[config.mk]
export PLATFORM = asap7
export DESIGN_NAME = nfc_status_poller_flat
export DESIGN_NICKNAME = d
export VERILOG_FILES = /design/src/rtl/nfc_status_poller_if.sv /design/src/rtl/nfc_status_poller.sv /design/src/flat_wrapper.sv
export SDC_FILE = /design/constraint.sdc
export NUM_CORES = 1
export LEC_CHECK = 0
export BUFFER_PORTS_ARGS = -buffer_cell BUFx4_ASAP7_75t_R
export CORE_UTILIZATION = 40
export CORNER = BC
export CTS_CLUSTER_SIZE = 12
export DETAILED_ROUTE_END_ITERATION = 8
export GPL_ROUTABILITY_DRIVEN = 0
export GPL_TIMING_DRIVEN = 0
export PLACE_DENSITY = 0.68
export SETUP_SLACK_MARGIN = 30.0
export SYNTH_ARGS = -nofsm -noshare
export SYNTH_HDL_FRONTEND = slang
export SYNTH_SLANG_ARGS = --single-unit
[constraint.sdc]
# times in ps, capacitances in fF
create_clock -name iSystemClock -period 191 [get_ports iSystemClock]
set_input_delay 38.2 -clock iSystemClock [delete_from_list [all_inputs] [get_ports iSystemClock]]
set_output_delay 38.2 -clock iSystemClock [all_outputs]
set_load 5 [all_outputs]
[src/rtl/nfc_status_poller_if.sv]
// rtl/nfc_status_poller_if.sv - poll request/result and read-status executor signals of the status poller
interface nfc_status_poller_if #(
    parameter int NumberOfWays = 4
);
    logic                    iPollValid;
    logic                    oPollReady;
    logic [NumberOfWays-1:0] iPollWay;
    logic [23:0]             iPollRow;
    logic                    iPollEnhanced;
    logic                    oDone;
    logic                    oReady;
    logic                    oFail;
    logic                    oTimeout;
    logic [7:0]              oStatusByte;
    logic [15:0]             oPollCount;
    logic [5:0]              oRS_Opcode;
    logic [4:0]              oRS_TargetID;
    logic                    oRS_CMDValid;
    logic                    iRS_CMDReady;
    logic [NumberOfWays-1:0] oRS_WaySelect;
    logic [23:0]             oRS_RowAddress;
    logic                    iRS_LastStep;
    logic [23:0]             iRS_Status;
    logic                    iRS_StatusValid;

    modport slave (
        input  iPollValid, iPollWay, iPollRow, iPollEnhanced,
        input  iRS_CMDReady, iRS_LastStep, iRS_Status, iRS_StatusValid,
        output oPollReady, oDone, oReady, oFail, oTimeout, oStatusByte, oPollCount,
        output oRS_Opcode, oRS_TargetID, oRS_CMDValid, oRS_WaySelect, oRS_RowAddress
    );

    modport master (
        output iPollValid, iPollWay, iPollRow, iPollEnhanced,
        output iRS_CMDReady, iRS_LastStep, iRS_Status, iRS_StatusValid,
        input  oPollReady, oDone, oReady, oFail, oTimeout, oStatusByte, oPollCount,
        input  oRS_Opcode, oRS_TargetID, oRS_CMDValid, oRS_WaySelect, oRS_RowAddress
    );
endinterface

[src/rtl/nfc_status_poller.sv]
// rtl/nfc_status_poller.sv - repeats NAND read-status commands until SR[6] is set or the poll budget runs out
module nfc_status_poller #(
    parameter int          NumberOfWays    = 4,
    parameter logic [5:0]  StatusCommandID = 6'b000111,
    parameter logic [15:0] MaxPolls        = 16'd1000,
    parameter logic [7:0]  PollInterval    = 8'd16
) (
    input  logic               iSystemClock,
    input  logic               iReset,
    nfc_status_poller_if.slave bus
);

    typedef enum logic [2:0] {
        S_IDLE,
        S_ISSUE,
        S_WAIT,
        S_EVAL,
        S_GAP,
        S_DONE
    } state_t;

    state_t                  state;
    state_t                  next_state;
    logic [NumberOfWays-1:0] way_q;
    logic [23:0]             row_q;
    logic                    enh_q;
    logic [15:0]             poll_count;
    logic [7:0]              status_byte;
    logic [7:0]              gap_count;
    logic                    ready_q;
    logic                    fail_q;
    logic                    timeout_q;
    logic                    poll_ready;
    logic                    cmd_valid;
    logic                    done_pulse;
    logic [15:0]             unused_status_hi;

    assign unused_status_hi = bus.iRS_Status[23:8];

    always_ff @(posedge iSystemClock or posedge iReset) begin
        if (iReset) begin
            state <= S_IDLE;
        end else begin
            state <= next_state;
        end
    end

    always_comb begin
        next_state = state;
        poll_ready = 1'b0;
        cmd_valid  = 1'b0;
        done_pulse = 1'b0;
        case (state)
            S_IDLE: begin
                poll_ready = 1'b1;
                if (bus.iPollValid) next_state = S_ISSUE;
            end
            S_ISSUE: begin
                cmd_valid = 1'b1;
                if (bus.iRS_CMDReady) next_state = S_WAIT;
            end
            S_WAIT: begin
                if (bus.iRS_LastStep) next_state = S_EVAL;
            end
            S_EVAL: begin
                if (status_byte[6] || (poll_count == MaxPolls)) next_state = S_DONE;
                else next_state = S_GAP;
            end
            S_GAP: begin
                if (gap_count == 8'd0) next_state = S_ISSUE;
            end
            S_DONE: begin
                done_pulse = 1'b1;
                next_state = S_IDLE;
            end
            default: next_state = S_IDLE;
        endcase
    end

    // A poll starts from a zero byte so a LastStep without any StatusValid reads as not ready.
    always_ff @(posedge iSystemClock or posedge iReset) begin
        if (iReset) begin
            way_q       <= '0;
            row_q       <= '0;
            enh_q       <= 1'b0;
            poll_count  <= '0;
            status_byte <= '0;
            gap_count   <= '0;
            ready_q     <= 1'b0;
            fail_q      <= 1'b0;
            timeout_q   <= 1'b0;
        end else begin
            case (state)
                S_IDLE: begin
                    if (bus.iPollValid) begin
                        way_q      <= bus.iPollWay;
                        row_q      <= bus.iPollRow;
                        enh_q      <= bus.iPollEnhanced;
                        poll_count <= '0;
                        ready_q    <= 1'b0;
                        fail_q     <= 1'b0;
                        timeout_q  <= 1'b0;
                    end
                end
                S_ISSUE: begin
                    status_byte <= '0;
                    if (bus.iRS_CMDReady) poll_count <= poll_count + 16'd1;
                end
                S_WAIT: begin
                    if (bus.iRS_StatusValid) status_byte <= bus.iRS_Status[7:0];
                end
                S_EVAL: begin
                    if (status_byte[6]) begin
                        ready_q <= 1'b1;
                        fail_q  <= status_byte[0];
                    end else if (poll_count == MaxPolls) begin
                        timeout_q <= 1'b1;
                    end else begin
                        gap_count <= PollInterval;
                    end
                end
                S_GAP: begin
                    if (gap_count != 8'd0) gap_count <= gap_count - 8'd1;
                end
                default: ;
            endcase
        end
    end

    assign bus.oPollReady     = poll_ready;
    assign bus.oDone          = done_pulse;
    assign bus.oReady         = ready_q;
    assign bus.oFail          = fail_q;
    assign bus.oTimeout       = timeout_q;
    assign bus.oStatusByte    = status_byte;
    assign bus.oPollCount     = poll_count;
    assign bus.oRS_Opcode     = StatusCommandID;
    assign bus.oRS_TargetID   = {4'b0000, enh_q};
    assign bus.oRS_CMDValid   = cmd_valid;
    assign bus.oRS_WaySelect  = way_q;
    assign bus.oRS_RowAddress = row_q;

endmodule

[src/flat_wrapper.sv]
// flat-port wrapper written by rule: the top's interface ports become plain ports
module nfc_status_poller_flat 
#(
    parameter int          NumberOfWays    = 4,
    parameter logic [5:0]  StatusCommandID = 6'b000111,
    parameter logic [15:0] MaxPolls        = 16'd1000,
    parameter logic [7:0]  PollInterval    = 8'd16
)
  (iSystemClock, iReset, bus_iPollValid, bus_iPollWay, bus_iPollRow, bus_iPollEnhanced, bus_iRS_CMDReady, bus_iRS_LastStep, bus_iRS_Status, bus_iRS_StatusValid, bus_oPollReady, bus_oDone, bus_oReady, bus_oFail, bus_oTimeout, bus_oStatusByte, bus_oPollCount, bus_oRS_Opcode, bus_oRS_TargetID, bus_oRS_CMDValid, bus_oRS_WaySelect, bus_oRS_RowAddress);
  nfc_status_poller_if #(.NumberOfWays(NumberOfWays)) bus_i ();
  input  logic iSystemClock;
  input  logic iReset;
  input wire logic [$bits(bus_i.iPollValid)-1:0] bus_iPollValid;
  input wire logic [$bits(bus_i.iPollWay)-1:0] bus_iPollWay;
  input wire logic [$bits(bus_i.iPollRow)-1:0] bus_iPollRow;
  input wire logic [$bits(bus_i.iPollEnhanced)-1:0] bus_iPollEnhanced;
  input wire logic [$bits(bus_i.iRS_CMDReady)-1:0] bus_iRS_CMDReady;
  input wire logic [$bits(bus_i.iRS_LastStep)-1:0] bus_iRS_LastStep;
  input wire logic [$bits(bus_i.iRS_Status)-1:0] bus_iRS_Status;
  input wire logic [$bits(bus_i.iRS_StatusValid)-1:0] bus_iRS_StatusValid;
  output wire logic [$bits(bus_i.oPollReady)-1:0] bus_oPollReady;
  output wire logic [$bits(bus_i.oDone)-1:0] bus_oDone;
  output wire logic [$bits(bus_i.oReady)-1:0] bus_oReady;
  output wire logic [$bits(bus_i.oFail)-1:0] bus_oFail;
  output wire logic [$bits(bus_i.oTimeout)-1:0] bus_oTimeout;
  output wire logic [$bits(bus_i.oStatusByte)-1:0] bus_oStatusByte;
  output wire logic [$bits(bus_i.oPollCount)-1:0] bus_oPollCount;
  output wire logic [$bits(bus_i.oRS_Opcode)-1:0] bus_oRS_Opcode;
  output wire logic [$bits(bus_i.oRS_TargetID)-1:0] bus_oRS_TargetID;
  output wire logic [$bits(bus_i.oRS_CMDValid)-1:0] bus_oRS_CMDValid;
  output wire logic [$bits(bus_i.oRS_WaySelect)-1:0] bus_oRS_WaySelect;
  output wire logic [$bits(bus_i.oRS_RowAddress)-1:0] bus_oRS_RowAddress;
  assign bus_i.iPollValid = bus_iPollValid;
  assign bus_i.iPollWay = bus_iPollWay;
  assign bus_i.iPollRow = bus_iPollRow;
  assign bus_i.iPollEnhanced = bus_iPollEnhanced;
  assign bus_i.iRS_CMDReady = bus_iRS_CMDReady;
  assign bus_i.iRS_LastStep = bus_iRS_LastStep;
  assign bus_i.iRS_Status = bus_iRS_Status;
  assign bus_i.iRS_StatusValid = bus_iRS_StatusValid;
  assign bus_oPollReady = bus_i.oPollReady;
  assign bus_oDone = bus_i.oDone;
  assign bus_oReady = bus_i.oReady;
  assign bus_oFail = bus_i.oFail;
  assign bus_oTimeout = bus_i.oTimeout;
  assign bus_oStatusByte = bus_i.oStatusByte;
  assign bus_oPollCount = bus_i.oPollCount;
  assign bus_oRS_Opcode = bus_i.oRS_Opcode;
  assign bus_oRS_TargetID = bus_i.oRS_TargetID;
  assign bus_oRS_CMDValid = bus_i.oRS_CMDValid;
  assign bus_oRS_WaySelect = bus_i.oRS_WaySelect;
  assign bus_oRS_RowAddress = bus_i.oRS_RowAddress;
  nfc_status_poller #(.NumberOfWays(NumberOfWays), .StatusCommandID(StatusCommandID), .MaxPolls(MaxPolls), .PollInterval(PollInterval)) u_core (.iSystemClock(iSystemClock), .iReset(iReset), .bus(bus_i));
endmodule
==> reports/qor.yml, run 1 <==
clockBufferDepth: 2
path_class: "flop to flop"
grt_first_pass_wirelength_um: 2037
area.growth.synth_to_final_pct: 59.14
cpLargestDelayFamily: "simple AND/OR/NAND/NOR gates"
top_layer: "M5"
violations: "setup timing"
path_depth: 8
finalWorstSetupSlack_ps: -5.396
die_w_um: 13.25
fin_tns_setup_ps: -37.04
ys_seq_elements: 67
drt_iter0_drc: 86
layout_common_cells: "TIEHIx1, DFFASRHQNx1, BUFx4, BUFx3, INVx1"
avgSynthCellArea_um2: 0.1411
hold_viol_final: 0
power_leakage_nw: 53.54
crit_buf_inv: 3
io_buffers: 101
setup.worst_path.end: "u_core.bus.oPollCount[15]"
clock_latency_ps: 46
m4_length_um: 116
layout-drive-gt1-share: 0.5573
cts_tree: "done"
ant_nets: 0
worst_pin_slew_ps: 133.2
grt.total_usage: 0.08920
cp_data_arrival_time_ps: 239
dieArea_um2: 175.7
async_flop_share: 1.000
total_power_mw: 3.286
maxCapViolCount: 0
grt_setup_unrepaired: "yes"
slew_headroom: 0.5837
cp_max_fo: 4
grt_pass1_vias: 4104
yosysTopAreaCell: "DFFASRHQNx1"
synth.top_cell.area_share: 0.5013
die_y_um: 13.25
ys_warn_count: 1
synth_cells: 359
cp-start-kind: "flop"
reg2reg_depth: 8
post-dp-hpwl_um: 848.6
crit_required_ps: 233
clk_pin_slew_ps: 16
reg2reg_to: "u_core.bus.oPollCount[15]"
synth_area_leaders: "DFFASRHQNx1, OA21x2, INVx1"
max_stage_delay_ps: 43
wl_per_cell_um: 1.807
regToRegSetupSlack_ps: -5
grt_overflow: 0
finClkSkew_ps: 2.914
fin_util: 0.6516
hp-class: "input pin to flop"
synth-main-ff-cell: "DFFASRHQNx1"
cts-root-buf: "BUFx4"
m3RoutedLength_um: 622
yosysUniqueCellTypes: 35
ir_drop_v: 0.02448
outcome: "finished with violations"
cts_made_buffers: 9
vias_per_cell: 6.034
setup_viol: 13
drt-total-wl_um: 1283
r2r_start: "u_core.state[0]"
initial_core_util: 0.4095
final_common_cell: "TIEHIx1"
fmax_mhz: 5092
syn_area_um2: 50.67
placedInstanceArea_um2: 68.22
num_vias: 4284
fp-row-count: 41
dr.pass1.iters: 3
cts_max_level: 3
ys_seq_area_frac: 0.5013
crit_slowest_cell: "DFFASRHQNx1"
grt_max_degree: 42
period_share: 1.028
finalCriticalPeriod_ps: 196.4
startpoint: "u_core.state[0]"
path_cells: "BUFx6f, AND2x4, AOI21x1, OR5x1, BUFx6f, BUFx6f, OR4x1, AO21x2"
core_area_um2: 123.7
drt-m2-wl_um: 487
cp-end-kind: "flop"
cp_common_cell: "BUFx6f"
final_area_um2: 80.63
fin_nets: 682
diodes: 0
drv_slew: 0
cts-hold-fix-buffers: 0
cts.sinks: 67
drcViolationCount: 0
io_pins: 128
p_per_area_mw_per_mm2: 40750
[synth_stat cells, drive strengths merged, types with 6 or more instances]
cell,instances
BUF,28
AO21,17
DFFASRHQN,67
AND2,14
OR2,32
AND3,14
NOR2,7
OA21,38
NAND2,6
INV,72
AO22,9
AO32,6
OR4,7
AND4,8
[routing by layer]
layer  vias up  global-route usage
M3         280              0.1783
M5           0             0.02890
M4          73             0.03036
M2        2303              0.2014
M6           0                   0
M1        1628                   -
M7           -                   0
[registers in the layout, summed over array words and instances (netlist names)]
| name | flops |
|---|---|
| u_core.bus.oFail | 1 |
| u_core.bus.oRS_RowAddress | 24 |
| u_core.bus.oPollCount | 16 |
| u_core.state | 3 |
| u_core.bus.oStatusByte | 8 |
| u_core.bus.oTimeout | 1 |
| u_core.gap_count | 8 |
| u_core.bus.oRS_WaySelect | 4 |
| u_core.enh_q | 1 |
| u_core.bus.oReady | 1 |
[area by class of cell]
type	instances	area, um2
Fill cell	660	43.11
Sequential cell	67	25.40
Multi-Input combinational cell	191	21.10
Timing Repair Buffer	177	19.71
Inverter	72	3.528
Buffer	28	3.441
Tie cell	77	3.368
Tap cell	82	2.391
Clock buffer	15	1.618
Clock inverter	1	0.07290
[what timing repair did]
| item | CTS | global route |
|---|---|---|
| endpoints found under the setup margin | 86 | 104 |
| cloned | 7 | 0 |
| pin swaps | 28 | 19 |
| resized for setup | 94 | 45 |
| setup buffers | 60 | 9 |
[stage by stage]
stage	worst slack, ps	hold WS, ps	instances
3_3_place_gp	-24.76	42.60	617
2_1_floorplan	-16.10	40.36	434
3_5_place_dp	-25.87	42.59	618
4_1_cts	-4.605	9.022	701
5_1_grt	-8.747	7.304	710
6_report	-5.396	10.16	710
[report_power, final]
group | total, mW | internal [mW] | switching [mW]
registers | 0.820 | 0.745 | 0.0751
clock network | 0.381 | 0.200 | 0.181
logic | 2.08 | 1.09 | 0.991
[cells by family after synthesis]
| family | after synthesis | synth area share |
|---|---|---|
| other cells | 2 | 0.001727 |
| xor+xnor | 2 | 0.006331 |
| buf+inv | 100 | 0.1073 |
| compound gates | 86 | 0.1948 |
| simple gates | 102 | 0.1885 |
| flops | 67 | 0.5013 |
[worst min path at each step]
stage / to / depth (start not counted) / from / slack, ps
after floorplan: u_core.bus.oPollCount[9] / 1 / u_core.bus.oPollCount[9] / 40
after global placement: u_core.bus.oPollCount[9] / 1 / u_core.bus.oPollCount[9] / 43
after detailed placement: u_core.bus.oPollCount[9] / 1 / u_core.bus.oPollCount[9] / 43
after CTS: u_core.bus.oStatusByte[6] / 2 / bus_iRS_Status[6] / 9
after global routing: u_core.bus.oStatusByte[3] / 2 / bus_iRS_Status[3] / 7
final: u_core.bus.oStatusByte[6] / 2 / bus_iRS_Status[6] / 10
Note: power is estimated with default switching activity, not from simulation.
==> run 2: changes to the inputs <==
- CORE_UTILIZATION: 40 -> 30
- PLACE_DENSITY: 0.68 -> unset
- SKIP_LAST_GASP: unset -> 1
==> reports/qor.yml, run 2 (synthesis results as in run 1) <==
cts_max_level: 3  # unchanged
m2_usage: 0.1606  # -0.04080
top_usage_layer: "M2"
r2r_start: "u_core.bus.oPollCount[7]"
crit_slowest_cell: "DFFASRHQNx1"
drv_slew: 0  # unchanged
maxCapViolCount: 0  # unchanged
cp_max_fo: 4  # unchanged
p_per_area_mw_per_mm2: 41450  # +1.7%
pre_cts_ws_ps: -27.30  # -1.427 ps
hold-worst-slack_ps: 9.379  # -0.7818 ps
fin_tns_setup_ps: -39.44  # -2.392 ps
hp-start: "bus_iRS_Status[1]"
period_share: 1.052  # +0.02330
wl_per_cell_um: 1.838  # +1.7%
grt_setup_unrepaired: "yes"
initial_core_util: 0.3081  # -0.1014
m3_usage: 0.1451  # -0.03318
hold_viol_final: 0  # unchanged
dpl.cell_count: 630  # +1.9%
vias_per_cell: 5.906  # -2.1%
drcViolationCount: 0  # unchanged
finClkSkew_ps: 3.333  # +0.4186 ps
m4_usage: 0.02097  # -0.009390
cts_made_buffers: 9  # unchanged
outcome: "finished with violations"
core_area_um2: 164.5  # +33%
die_y_um: 15.00  # +13%
violations: "setup timing"
drt-m2-wl_um: 503  # +3.3%
die_w_um: 15.00  # +13%
holdPathEnd: "u_core.bus.oStatusByte[1]"
total_power_mw: 3.366  # +2.4%
clk_pin_slew_ps: 16  # about the same
m4_length_um: 110  # -5.2%
cts-hold-fix-buffers: 0  # unchanged
final_common_cell: "TIEHIx1"
worst_pin_slew_ps: 96.98  # -36.24 ps
max_stage_delay_ps: 50  # +7 ps
diodes: 0  # unchanged
cp_data_arrival_time_ps: 234  # -5 ps
clockBufferDepth: 2  # unchanged
whs_path_depth: 2  # unchanged
cp_common_cell: "OR5x1"
ir_drop_v: 0.007804  # -68%
dr.pass1.iters: 4  # +1
grt_pass1_vias: 4095  # -0.22%
post-dp-hpwl_um: 881.7  # +3.9%
area.growth.synth_to_final_pct: 60.29
cts-root-buf: "BUFx4"
io_buffers: 101  # unchanged
largest_reg_flops: 24  # unchanged
regToRegSetupSlack_ps: -10  # -4 ps
crit_buf_inv: 2  # -1
cts_tree: "done"
setup_viol: 8  # -5
cts.sinks: 67  # unchanged
layout_common_cells: "TIEHIx1, DFFASRHQNx1, BUFx3, INVx1, BUFx4"
hp-class: "input pin to flop"
slew_headroom: 0.6970  # +0.1133
clock_latency_ps: 47  # about the same
crit_required_ps: 224  # -9 ps
grt_overflow: 0  # unchanged
finalCriticalPeriod_ps: 200.8  # +4.449 ps
io_pins: 128  # unchanged
finalWorstSetupSlack_ps: -9.846  # -4.450 ps
layout-drive-gt1-share: 0.5714  # +0.01410
power_leakage_nw: 53.53  # about the same
dieArea_um2: 224.9  # +28%
grt_max_degree: 41  # -2.4%
cpLargestDelayFamily: "simple AND/OR/NAND/NOR gates"
grt_first_pass_wirelength_um: 2104  # +3.3%
ant_nets: 0  # unchanged
cp-end-kind: "flop"
path_class: "flop to flop"
fin_nets: 685  # +0.44%
reg2reg_to: "u_core.bus.oPollCount[14]"
drt-total-wl_um: 1331  # +3.7%
reg2reg_depth: 6  # -2
m3RoutedLength_um: 647  # +4.0%
grt.total_usage: 0.07336  # -0.01584
fp-row-count: 47  # +15%
drt_iter0_drc: 78  # -9.3%
num_vias: 4276  # -0.19%
fmax_mhz: 4979  # -2.2%
path_cells: "OR5x1, BUFx3, OR5x1, INVx1, AND4x1, OA21x2"
cp-start-kind: "flop"
layout.cells.non_filler: 724  # +2.0%
run 2: layout make-up:
cell class	instances	area [um2]
fill	840	83.25
sequential	67	25.40
multi-input combinational	191	21.21
timing repair buffer	180	19.76
inverter	72	3.528
buffer	28	3.441
tie	77	3.368
tap	94	2.741
clock buffer	14	1.691
clock inverter	1	0.07290
run 2: metal layers:
metal | up-vias | share of wire
M7 | - | 0
M1 | 1633 | -
M2 | 2300 | 0.38
M6 | 0 | 0
M5 | 0 | 0.052
M3 | 262 | 0.49
M4 | 81 | 0.083
run 2: worst max-delay path by stage:
stage               depth (start not counted)                startpoint  slack [ps]                   endpoint
CTS                                         7           u_core.state[2]          -7   u_core.bus.oPollCount[9]
global placement                            5       u_core.gap_count[0]         -25        u_core.gap_count[1]
finish                                      6  u_core.bus.oPollCount[7]         -10  u_core.bus.oPollCount[14]
floorplan                                   5       u_core.gap_count[0]         -16        u_core.gap_count[1]
detailed placement                          5       u_core.gap_count[0]         -27        u_core.gap_count[1]
global route                                6  u_core.bus.oPollCount[7]         -13  u_core.bus.oPollCount[14]
run 2: worst reg2reg max path, stage by stage, from the launching register on:
cell,delay (ps)
DFFASRHQNx1,50
OR5x1,37
BUFx3,18
OR5x1,36
INVx1,8
AND4x1,22
OA21x2,16
run 2: repair_timing:
| item | CTS | global route |
|---|---|---|
| gates cloned | 7 | 0 |
| pin swaps | 19 | 12 |
| setup endpoints to repair | 87 | 124 |
| setup buffers | 55 | 17 |
| gates resized for setup | 95 | 56 |
run 2: report_power, final:
part / internal [mW] / switching (mW) / leakage, nW
clock: 0.215 / 0.183 / 1.39
combinational: 1.14 / 1.01 / 44.6
sequential: 0.745 / 0.0727 / 7.51
run 2: through the flow:
step | utilization | cell area (um2)
2_1_floorplan | - | 55.19
3_3_place_gp | 0.4149 | 68.23
3_5_place_dp | 0.4169 | 68.57
4_1_cts | 0.4785 | 78.70
5_1_grt | 0.4938 | 81.21
6_report | 0.4938 | 81.21
==> run 3: changes to the inputs <==
- CELL_PAD_IN_SITES_DETAIL_PLACEMENT: unset -> 0
- CELL_PAD_IN_SITES_GLOBAL_PLACEMENT: unset -> 2
- PLACE_DENSITY_LB_ADDON: unset -> 0.1
==> reports/qor.yml, run 3 (synthesis results as in run 1) <==
area.growth.synth_to_final_pct: 62.73
drt-total-wl_um: 1389  # +4.4%
top_layer: "M5"
slew_headroom: 0.6493  # -0.04768
post-dp-hpwl_um: 934.7  # +6.0%
m3RoutedLength_um: 667  # +3.1%
cpLargestDelayFamily: "simple AND/OR/NAND/NOR gates"
cp_data_arrival_time_ps: 230  # -4 ps
cts_max_level: 3  # unchanged
total_power_mw: 3.336  # -0.90%
finClkSkew_ps: 2.500  # -0.8330 ps
crit_required_ps: 224  # about the same
nFillCells: 906  # +7.9%
finalWorstSetupSlack_ps: -6.349  # +3.497 ps
diodes: 0  # unchanged
seqCellArea_um2: 25.40  # unchanged
grt_setup_unrepaired: "yes"
cts.sinks: 67  # unchanged
cp_max_fo: 7  # +3
m4_length_um: 113  # +2.7%
power_frac_comb: 0.635  # -0.004
final_common_cell: "BUFx3"
path_class: "flop to flop"
io_buffers: 101  # unchanged
grt.total_usage: 0.07525  # +0.001890
grt_overflow: 0  # unchanged
num_vias: 4317  # +0.96%
grt_max_degree: 39  # -4.9%
grt_pass1_vias: 4086  # -0.22%
cts-hold-fix-buffers: 0  # unchanged
cts-root-buf: "BUFx4"
wl_per_cell_um: 1.895  # +3.1%
initial_core_util: 0.3081  # unchanged
maxCapViolCount: 0  # unchanged
die_y_um: 15.00  # unchanged
cp-start-kind: "flop"
crit_buf_inv: 2  # unchanged
seqPwrFrac: 0.245  # +0.002
hp-class: "input pin to flop"
finalCriticalPeriod_ps: 197.3  # -3.497 ps
hold_viol_final: 0  # unchanged
violations: "setup timing"
cts_tree: "done"
clkPwrFrac: 0.120  # +0.002
core_area_um2: 164.5  # unchanged
path_cells: "BUFx6f, AND2x4, AOI21x1, OR5x1, BUFx6f, OR5x1, AOI21x1"
cp-end-kind: "flop"
layout_common_cells: "BUFx3, TIEHIx1, DFFASRHQNx1, INVx1, BUFx4"
fin_tns_setup_ps: -39.67  # -0.2295 ps
fp-row-count: 47  # unchanged
multi_input_area_um2: 21.68  # +2.2%
outcome: "finished with violations"
internal_power_mw: 2.073  # -1.1%
layout-drive-gt1-share: 0.5696  # -0.001789
period_share: 1.033  # -0.01831
dieArea_um2: 224.9  # unchanged
worst_pin_slew_ps: 112.2  # +15.26 ps
clockBufferDepth: 2  # unchanged
die_w_um: 15.00  # unchanged
clock_latency_ps: 46  # about the same
setup_viol: 16  # +8
cts_made_buffers: 9  # unchanged
swShare: 0.3786  # +0.001258
drt-m2-wl_um: 541  # +7.6%
max_stage_delay_ps: 43  # -7 ps
dpl.cell_count: 630  # unchanged
power_leakage_nw: 54.99  # +2.7%
clk_pin_slew_ps: 16  # about the same
io_pins: 128  # unchanged
ant_nets: 0  # unchanged
ir_drop_v: 0.007565  # -3.1%
fmax_mhz: 5067  # +1.8%
vias_per_cell: 5.889  # -0.28%
largest_reg_flops: 24  # unchanged
layout.cells.non_filler: 733  # +1.2%
drt_iter0_drc: 100  # +28%
crit_slowest_cell: "DFFASRHQNx1"
dr.pass1.iters: 2  # -2
p_per_area_mw_per_mm2: 40460  # -2.4%
grt_first_pass_wirelength_um: 2112  # +0.38%
drv_slew: 0  # unchanged
drcViolationCount: 0  # unchanged
p_switching_mw: 1.263  # -0.57%
fin_nets: 695  # +1.5%
[run 3: changes by cell type in the layout (fill, tap and decap cells not counted), sizes merged]
cell | before | now
BUF | 222 | 231
[run 3: metrics by stage]
stage / instance area (um2) / setup slack [ps] / hold WS, ps / util
after floorplan: 55.19 / -16.10 / 40.36 / -
after global routing: 82.45 / -12.91 / 5.509 / 0.5013
after CTS: 79.32 / -8.251 / 7.246 / 0.4823
after detailed placement: 68.57 / -27.99 / 42.34 / 0.4169
after global placement: 68.23 / -28.70 / 42.33 / 0.4149
final: 82.45 / -6.349 / 8.925 / 0.5013
[run 3: repair_timing]
action / CTS / global route
setup buffers: 63 / 19
cloned: 6 / 1
resized for setup: 92 / 54
pin swaps: 13 / 25
setup endpoints to repair: 87 / 125
[run 3: path summary, 6_finish.rpt]
kind	cells past startpoint	slack, ps	to	from
worst min register to register	2	48	u_core.bus.oReady	u_core.bus.oReady
max in group asynchronous	3	111	u_core.bus.oPollCount[7]	iReset
worst min-delay path	2	9	u_core.bus.oStatusByte[3]	bus_iRS_Status[3]
worst max register to register	7	-6	u_core.bus.oPollCount[9]	u_core.state[0]
min in group asynchronous	2	13	u_core.bus.oRS_RowAddress[4]	iReset
worst max-delay path	7	-6	u_core.bus.oPollCount[9]	u_core.state[0]
[run 3: cell type report]
type | instances | area share
clock inverters | 1 | 0.0008842
inverters | 72 | 0.04262
repair buffers | 190 | 0.2506
plain buffers | 28 | 0.04103
tie cells | 77 | 0.04085
flip-flops and latches | 67 | 0.3080
clock buffers | 13 | 0.01981
well taps | 94 | 0.03324
multi-input cells | 191 | 0.2630
[run 3: power by group through the flow]
| stage | Clock [mW] | Sequential [mW] | Combinational, mW |
|---|---|---|---|
| after floorplan | 0 | 0.839 | 1.22 |
| after global placement | 0 | 0.851 | 1.66 |
| after detailed placement | 0 | 0.848 | 1.67 |
| after CTS | 0.405 | 0.819 | 2.02 |
| after global routing | 0.425 | 0.826 | 2.20 |
| final | 0.401 | 0.817 | 2.12 |
[run 3: metal layers]
layer	global-route usage	vias up
M1	-	1652
M2	0.1612	2359
M3	0.1474	235
M4	0.02656	71
M5	0.03399	0
M6	0	0
M7	0	-
